File: config.mk
export PLATFORM = ihp-sg13g2
export DESIGN_NAME = load_store_unit_flat
export DESIGN_NICKNAME = d
export VERILOG_FILES = /design/src/rtl/load_store_unit_if.sv /design/src/rtl/load_store_unit.sv /design/src/flat_wrapper.sv
export SDC_FILE = /design/constraint.sdc
export NUM_CORES = 1
export LEC_CHECK = 0
export BUFFER_PORTS_ARGS = -buffer_cell sg13g2_buf_2
export CELL_PAD_IN_SITES_DETAIL_PLACEMENT = 2
export CELL_PAD_IN_SITES_GLOBAL_PLACEMENT = 2
export CORE_MARGIN = 30
export CORE_UTILIZATION = 37
export DETAILED_ROUTE_END_ITERATION = 12
export PLACE_DENSITY = 0.95
export SYNTH_ARGS = -nofsm -noshare
export SYNTH_HDL_FRONTEND = slang
export SYNTH_SLANG_ARGS = --single-unit
File: constraint.sdc
create_clock -name Clock -period 1.5 [get_ports Clock]
set_input_delay 0.075 -clock Clock [delete_from_list [all_inputs] [get_ports Clock]]
set_output_delay 0.075 -clock Clock [all_outputs]
set_load 0.01 [all_outputs]
File: src/rtl/load_store_unit_if.sv
// Request/response and data-memory signals between the execute stage, the load/store unit and the 64-word memory.
// master = requester side (also supplies MemReadData); slave = the load/store unit.
interface load_store_unit_if #(
  parameter int WORD_ADDR_W = 6
);
  logic                   ReqValid;
  logic                   ReqReady;
  logic                   ReqStore;
  logic [1:0]             ReqSize;
  logic                   ReqUnsigned;
  logic [WORD_ADDR_W+1:0] ReqAddr;
  logic [31:0]            ReqWData;
  logic [31:0]            LoadData;
  logic                   LoadValid;
  logic                   StoreDone;
  logic                   AddrError;
  logic [WORD_ADDR_W-1:0] MemAddress;
  logic [31:0]            MemWriteData;
  logic                   MemoryRead;
  logic                   MemoryWrite;
  logic [31:0]            MemReadData;

  modport master (
    output ReqValid, ReqStore, ReqSize, ReqUnsigned, ReqAddr, ReqWData, MemReadData,
    input  ReqReady, LoadData, LoadValid, StoreDone, AddrError,
           MemAddress, MemWriteData, MemoryRead, MemoryWrite
  );

  modport slave (
    input  ReqValid, ReqStore, ReqSize, ReqUnsigned, ReqAddr, ReqWData, MemReadData,
    output ReqReady, LoadData, LoadValid, StoreDone, AddrError,
           MemAddress, MemWriteData, MemoryRead, MemoryWrite
  );
endinterface

File: src/rtl/load_store_unit.sv
// MIPS byte/half/word loads and stores onto a word memory; load result 3 cycles after accept, store done 2 (word) or 4 (sub-word).
// One request in flight: ReqReady only in IDLE; misaligned/illegal requests are accepted, dropped and flagged with AddrError.
module load_store_unit #(
  parameter int WORD_ADDR_W = 6
) (
  input  logic             Clock,
  input  logic             Reset_n,
  load_store_unit_if.slave bus
);

  localparam logic [1:0] IDLE  = 2'd0;
  localparam logic [1:0] READ  = 2'd1;
  localparam logic [1:0] MERGE = 2'd2;
  localparam logic [1:0] WRITE = 2'd3;

  localparam logic [1:0] SZ_BYTE = 2'b00;
  localparam logic [1:0] SZ_HALF = 2'b01;
  localparam logic [1:0] SZ_WORD = 2'b10;

  logic [1:0]             state;
  logic [WORD_ADDR_W+1:0] addr_q;
  logic [1:0]             size_q;
  logic                   store_q;
  logic                   uns_q;
  logic [31:0]            wbuf_q;
  logic [31:0]            load_data_q;
  logic                   load_valid_q;
  logic                   store_done_q;
  logic                   addr_err_q;

  logic                   req_err;
  logic [7:0]             rd_byte;
  logic [15:0]            rd_half;
  logic [31:0]            load_ext;
  logic [31:0]            merged;

  always_comb begin
    req_err = (bus.ReqSize == 2'b11)
           || (bus.ReqSize == SZ_HALF && bus.ReqAddr[0])
           || (bus.ReqSize == SZ_WORD && bus.ReqAddr[1:0] != 2'b00);
  end

  // Lane extraction and sign/zero extension for the MERGE cycle of a load.
  always_comb begin
    rd_byte = 8'h00;
    case (addr_q[1:0])
      2'd0:    rd_byte = bus.MemReadData[7:0];
      2'd1:    rd_byte = bus.MemReadData[15:8];
      2'd2:    rd_byte = bus.MemReadData[23:16];
      default: rd_byte = bus.MemReadData[31:24];
    endcase
    rd_half = addr_q[1] ? bus.MemReadData[31:16] : bus.MemReadData[15:0];
    case (size_q)
      SZ_BYTE: load_ext = {{24{~uns_q & rd_byte[7]}}, rd_byte};
      SZ_HALF: load_ext = {{16{~uns_q & rd_half[15]}}, rd_half};
      default: load_ext = bus.MemReadData;
    endcase
  end

  // Sub-word store: replace only the addressed lane of the word just read.
  always_comb begin
    merged = bus.MemReadData;
    if (size_q == SZ_BYTE) begin
      case (addr_q[1:0])
        2'd0:    merged[7:0]   = wbuf_q[7:0];
        2'd1:    merged[15:8]  = wbuf_q[7:0];
        2'd2:    merged[23:16] = wbuf_q[7:0];
        default: merged[31:24] = wbuf_q[7:0];
      endcase
    end else if (addr_q[1]) begin
      merged[31:16] = wbuf_q[15:0];
    end else begin
      merged[15:0] = wbuf_q[15:0];
    end
  end

  always_ff @(posedge Clock or negedge Reset_n) begin
    if (!Reset_n) begin
      state        <= IDLE;
      addr_q       <= '0;
      size_q       <= 2'b00;
      store_q      <= 1'b0;
      uns_q        <= 1'b0;
      wbuf_q       <= 32'h0;
      load_data_q  <= 32'h0;
      load_valid_q <= 1'b0;
      store_done_q <= 1'b0;
      addr_err_q   <= 1'b0;
    end else begin
      load_valid_q <= 1'b0;
      store_done_q <= 1'b0;
      addr_err_q   <= 1'b0;
      case (state)
        IDLE: begin
          if (bus.ReqValid) begin
            addr_q  <= bus.ReqAddr;
            size_q  <= bus.ReqSize;
            store_q <= bus.ReqStore;
            uns_q   <= bus.ReqUnsigned;
            wbuf_q  <= bus.ReqWData;
            if (req_err) begin
              addr_err_q <= 1'b1;
            end else if (bus.ReqStore && bus.ReqSize == SZ_WORD) begin
              state <= WRITE;
            end else begin
              state <= READ;
            end
          end
        end
        READ: state <= MERGE;
        MERGE: begin
          if (store_q) begin
            wbuf_q <= merged;
            state  <= WRITE;
          end else begin
            load_data_q  <= load_ext;
            load_valid_q <= 1'b1;
            state        <= IDLE;
          end
        end
        default: begin
          store_done_q <= 1'b1;
          state        <= IDLE;
        end
      endcase
    end
  end

  // Memory controls depend only on state and latched registers, so they hold steady across the negedge write.
  assign bus.ReqReady     = (state == IDLE);
  assign bus.MemoryRead   = (state == READ);
  assign bus.MemoryWrite  = (state == WRITE);
  assign bus.MemAddress   = addr_q[WORD_ADDR_W+1:2];
  assign bus.MemWriteData = wbuf_q;
  assign bus.LoadData     = load_data_q;
  assign bus.LoadValid    = load_valid_q;
  assign bus.StoreDone    = store_done_q;
  assign bus.AddrError    = addr_err_q;

endmodule

File: src/flat_wrapper.sv
// flat-port wrapper written by rule: the top's interface ports become plain ports
module load_store_unit_flat 
#(
  parameter int WORD_ADDR_W = 6
)
  (Clock, Reset_n, bus_ReqValid, bus_ReqStore, bus_ReqSize, bus_ReqUnsigned, bus_ReqAddr, bus_ReqWData, bus_MemReadData, bus_ReqReady, bus_LoadData, bus_LoadValid, bus_StoreDone, bus_AddrError, bus_MemAddress, bus_MemWriteData, bus_MemoryRead, bus_MemoryWrite);
  load_store_unit_if #(.WORD_ADDR_W(WORD_ADDR_W)) bus_i ();
  input  logic Clock;
  input  logic Reset_n;
  input wire logic [$bits(bus_i.ReqValid)-1:0] bus_ReqValid;
  input wire logic [$bits(bus_i.ReqStore)-1:0] bus_ReqStore;
  input wire logic [$bits(bus_i.ReqSize)-1:0] bus_ReqSize;
  input wire logic [$bits(bus_i.ReqUnsigned)-1:0] bus_ReqUnsigned;
  input wire logic [$bits(bus_i.ReqAddr)-1:0] bus_ReqAddr;
  input wire logic [$bits(bus_i.ReqWData)-1:0] bus_ReqWData;
  input wire logic [$bits(bus_i.MemReadData)-1:0] bus_MemReadData;
  output wire logic [$bits(bus_i.ReqReady)-1:0] bus_ReqReady;
  output wire logic [$bits(bus_i.LoadData)-1:0] bus_LoadData;
  output wire logic [$bits(bus_i.LoadValid)-1:0] bus_LoadValid;
  output wire logic [$bits(bus_i.StoreDone)-1:0] bus_StoreDone;
  output wire logic [$bits(bus_i.AddrError)-1:0] bus_AddrError;
  output wire logic [$bits(bus_i.MemAddress)-1:0] bus_MemAddress;
  output wire logic [$bits(bus_i.MemWriteData)-1:0] bus_MemWriteData;
  output wire logic [$bits(bus_i.MemoryRead)-1:0] bus_MemoryRead;
  output wire logic [$bits(bus_i.MemoryWrite)-1:0] bus_MemoryWrite;
  assign bus_i.ReqValid = bus_ReqValid;
  assign bus_i.ReqStore = bus_ReqStore;
  assign bus_i.ReqSize = bus_ReqSize;
  assign bus_i.ReqUnsigned = bus_ReqUnsigned;
  assign bus_i.ReqAddr = bus_ReqAddr;
  assign bus_i.ReqWData = bus_ReqWData;
  assign bus_i.MemReadData = bus_MemReadData;
  assign bus_ReqReady = bus_i.ReqReady;
  assign bus_LoadData = bus_i.LoadData;
  assign bus_LoadValid = bus_i.LoadValid;
  assign bus_StoreDone = bus_i.StoreDone;
  assign bus_AddrError = bus_i.AddrError;
  assign bus_MemAddress = bus_i.MemAddress;
  assign bus_MemWriteData = bus_i.MemWriteData;
  assign bus_MemoryRead = bus_i.MemoryRead;
  assign bus_MemoryWrite = bus_i.MemoryWrite;
  load_store_unit #(.WORD_ADDR_W(WORD_ADDR_W)) u_core (.Clock(Clock), .Reset_n(Reset_n), .bus(bus_i));
endmodule
Word level (Yosys, flattened, before mapping)
Cells that the tools add are included.
Cells by class
  equal/unequal tests: 14
  multiplexer cells: 24
  bitwise operators: 4
  reduce and logical (&&, ||, !) cells: 18
Operators with widths (count)
  $pmux W32 S2: 2
  $mux W32: 3
  $mux W16: 3
  $mux W8: 4
  $pmux W8 S3: 1
  $eq A2 B2 Y1 const B: 5
  $eq A2 B1 Y1 const B: 4
  $mux W2: 4
  $logic_not A2 Y1: 3
  $mux W1: 6
  $pmux W2 S3: 1
  $reduce_and A2 Y1: 3
  $reduce_or A3 Y1: 2
  $reduce_and A5 Y1: 1
  $ne A2 B2 Y1 const B: 2
  $reduce_and A4 Y1: 1
  $reduce_bool A2 Y1: 2
  $logic_and A1 B1 Y1: 3
  $ne A3 B1 Y1 const B: 1
  $ne A3 B3 Y1 const B: 1
  $reduce_and A3 Y1: 1
  $and A1 B1 Y1: 2
  $logic_or A1 B1 Y1: 2
  $ne A2 B1 Y1 const B: 1
  $not A1 Y1: 2
Word-level totals
  register bits after elaboration: 81
  logic and storage cells: 72

Logic depth before layout (Yosys ltp)
  word-level depth: 7
  mapped depth: 8
  mapped depth without buffers: 5

Worst setup path after synthesis
Ideal clock, no wire load.
  path kind: register -> register
  start: register u_core.state[1]
  end: register u_core.wbuf_q[0], in the netlist u_core.bus.MemWriteData[0]
  setup time: 122 ps
  arrival time: 873 ps
  data required time: 1378 ps
  setup slack: 505 ps
  cell stages (with the launch flop): 8
  clock period less this slack: 995 ps
  cell sequence: dfrbpq_1 > buf_8 > nand2b_2 > a21o_1 > buf_2 > a21oi_2 > buf_4 > mux2_1
Between the ends
  cells in the longest elaborated chain, start to end: 3
  elaborated cells on any way between the ends: 9
RTL lines
  from (decl): line load_store_unit.sv:20  | logic [1:0] state;
  from (signal assigned): line load_store_unit.sv:79  | state <= IDLE;
  from (signal assigned): line load_store_unit.sv:104  | state <= WRITE;
  from (signal assigned): line load_store_unit.sv:106  | state <= READ;
  $eq A2 B2 Y1 or $logic_not A2 Y1 (tied branches): line load_store_unit.sv:93  | case (state)
  $ne A3 B1 Y1 (no line) (tied with other cells)
  $reduce_and A5 Y1 (no line)
  to (signal assigned): line load_store_unit.sv:100  | wbuf_q <= bus.ReqWData;
  to (signal assigned): line load_store_unit.sv:113  | wbuf_q <= merged;
  to (decl): line load_store_unit.sv:25  | logic [31:0] wbuf_q;
Parallel ways exist; a longest one is shown, timed or not.
A chain may end at the register's enable or synchronous reset.

Final worst setup path
  start: register u_core.addr_q[1]
  end: register u_core.load_data_q[13], in the netlist u_core.bus.LoadData[13]
Between the ends
  cells in the longest elaborated chain, start to end: 4
  elaborated cells on any way between the ends: 7
RTL lines
  from (decl): line load_store_unit.sv:21  | logic [WORD_ADDR_W+1:0] addr_q;
  from (signal assigned): line load_store_unit.sv:96  | addr_q <= bus.ReqAddr;
  $eq A2 B2 Y1 (tied with other cells): line load_store_unit.sv:46  | case (addr_q[1:0])
  $pmux W8 S3: line load_store_unit.sv:46
  $and A1 B1 Y1: line load_store_unit.sv:54  | SZ_BYTE: load_ext = {{24{~uns_q & rd_byte[7]}}, rd_byte};
  $pmux W32 S2 *: line load_store_unit.sv:53  | case (size_q)
  to (signal assigned): line load_store_unit.sv:116  | load_data_q <= load_ext;
  to (decl): line load_store_unit.sv:26  | logic [31:0] load_data_q;
Every way passes the cells marked *; elsewhere a longest branch is shown, timed or not.

==> out/qor.txt <==
min Tclk post-route: 1.42 ns
number of nets in the layout: 811
most common cell in the netlist: dfrbpq_1
DP Area: 9960 µm²
cells after synthesis: 525
status: finished, violations left
Lkg Pwr: 812 nW
total track usage: 9.35%
Final ANT Viol Nets: 0
relative slew slack: 85.7%
Num CTS Buffers: 17
# DRC: 0
Post-Place Worst Slack: 0.175 ns
Setup Viol. Count Final: 0
kind of end point of the critical path: flop
pwr dens: 1070 nW/µm²
Inst Count DP: 692
global route overflow: 0
clock buffer depth: 2
most used cell, CP: buf_1
num ports: 155
Warnings, synthesis: 1
hold slack: 0.0414 ns
Detailed Routing Iterations Pass 1: 4
Mapped Nets: 604
clk slew on worst S/H paths: 0.03 ns
vias: 5135
P&R area growth vs syn: 28.5%
Die Wd: 213 µm
mux contribution to synthesized area: 8.80%
CTS tree: built
drt wl/cell: 43.4 µm
critical path data required time: 1.66 ns
clk sink count: 81
crit-path max FO: 8
Slew @ Worst Pin: 0.358 ns
Simple-Gate Fraction of Synth Area: 11.9%
Seq/Total Area, Yosys: 45.8%
vias per std cell: 6.89
initial antenna violation count: 0
Initial Util: 37.5%
die area: 45400 µm²
design area: 11100 µm²
fraction of the mapped netlist area in compound gates: 23.2%
synthesized area per cell: 16.5 µm²
routability-driven placement congestion ratio: 0.543
RSZ-0062 raised after global routing: false
maximum vdd ir drop: 19.7 mV
library cells used by synthesis: 29
CP startpoint kind: flop
clk root buf: buf_8
Worst EP arrival: 1.57 ns
fraction of layout cells with a size suffix above 1: 25.2%
Iter 0 DRT Violations: 354
H-tree depth: 4
Util after Layout: 48.2%
final setup margin: 0.0846 ns
max-fanout violation count: 1
Critical Path, Cell by Cell: buf_1 > buf_1 > nor2b_1 > a21o_1 > a221oi_1 > a22oi_1
xor and xnor area share after synthesis: 0%
Netlist Area Pre-Place: 8670 µm²
failing checks: max-fanout violations
vias in the first global route: 5348
Post-synth top cells: 81 x dfrbpq_1, 55 x o21ai_1, 48 x a22oi_1
final worst path period share: 94.4%
CORE AREA: 23100 µm²
antenna cells: 0
Most used DFF post-synth: dfrbpq_1
combinational family with the most area after synthesis: compound AO/OA/AOI/OAI gates
worst hold path class: in -> async
largest net degree at the start of global routing: 17
first-pass GRT wire length: 46.1 mm
HPWL Detailed: 24.3 mm
maxcap violations: 0
Hold Violations, Final: 0
Final Max Tran Viols: 0
Setup TNS: 0 ns
largest area contributor in the netlist: dfrbpq_1
crit path kind: reg -> reg
Tap Cells: 0
post-synth top area share: 45.8%
Power, Total: 11.9 mW
Clock Latency Late Sink: 0.30 ns
Area contributors post-synth: dfrbpq_1 46%, mux2_1 8.8%, a22oi_1 6.0%, o21ai_1 5.8%, a21o_1 4.3%
clk_skew: 0.00786 ns
Placement Rows: 40
Largest stage delay, worst path: 0.31 ns
#FFs+latches synth: 81
f_max: 707 MHz
Layout Cells excl Fill: 745
Critical-path top delay cell: dfrbpq_1
chip height: 213 µm
Port Buf Inserts: 154
WL final: 32.3 mm
## final cells by class
type | count | area (µm²)
Inverter | 46 | 250
Clock buffer | 17 | 749
Clock inverter | 15 | 81.6
Timing Repair Buffer | 247 | 2280
Multi-Input combinational cell | 339 | 3800
Fill cell | 1474 | 11900
Sequential cell | 81 | 3970
## power breakdown
part	total (mW)	internal [mW]	switching, mW
Clock	2.42	1.63	0.790
Combinational	4.54	1.87	2.67
Sequential	4.96	4.39	0.573
Total	11.9	7.89	4.03
## kinds of logic (layout without fill, tap and decap cells)
| logic type | Yosys count | after routing |
|---|---|---|
| AND/OR/NAND/NOR | 108 | 108 |
| multiplexers | 42 | 42 |
| AO/OA/AOI/OAI | 189 | 189 |
| buffers and inverters | 105 | 325 |
| flip-flops | 81 | 81 |
## layer usage
layer,wire length [µm],up-vias,global-route usage (%)
Metal1,-,2349,-
Metal2,17600,2568,25.0
Metal3,12600,212,12.9
Metal4,2070,6,0.956
Metal5,34,-,0
## cells in the final DEF, fill, tap and decap left out, drive strengths merged, types with 9 or more instances in the layout
cell type,instances
a22oi,48
and2,11
nand2,18
mux2,42
and3,9
a21oi,39
buf,244
nand3,14
or2,10
a221oi,18
o21ai,55
a21o,29
nand2b,12
inv,61
nor2b,12
dfrbpq,81
dlygate4sd3,20
## what timing repair did
item                                   CTS  global route
setup buffers                            0             1
endpoints found under the hold margin   20             0
gates resized for setup                  0             0
hold buffers                            20             0
setup endpoints to repair                0             1
## worst max-delay path, delay by kind of cell, from the launching register on
kind            cells  cell delay [ns]
simple gates        1             0.10
compound gates      3             0.48
flops               1             0.31
buf+inv             2             0.37
## worst paths after layout
kind	start	slack (ns)	end	depth (start not counted)
worst min register to register	u_core.bus.MemWriteData[18]	0.29	u_core.bus.MemWriteData[18]	2
min in group Clock	bus_MemReadData[21]	0.05	u_core.bus.LoadData[21]	3
worst min-delay path	Reset_n	0.04	u_core.bus.LoadData[21]	1
worst max register to register	u_core.addr_q[1]	0.08	u_core.bus.LoadData[13]	6
max in group asynchronous	Reset_n	0.95	u_core.bus.MemWriteData[25]	3
worst max-delay path	u_core.addr_q[1]	0.08	u_core.bus.LoadData[13]	6
## flip-flops by register name, summed over array words and instances (netlist names)
signal	flops
u_core.bus.LoadData	32
u_core.bus.MemWriteData	32
u_core.addr_q	8
u_core.size_q	2
u_core.state	2
u_core.bus.AddrError	1
u_core.bus.LoadValid	1
u_core.bus.StoreDone	1
u_core.store_q	1
u_core.uns_q	1
No activity file was read; power rests on OpenSTA's default activity.
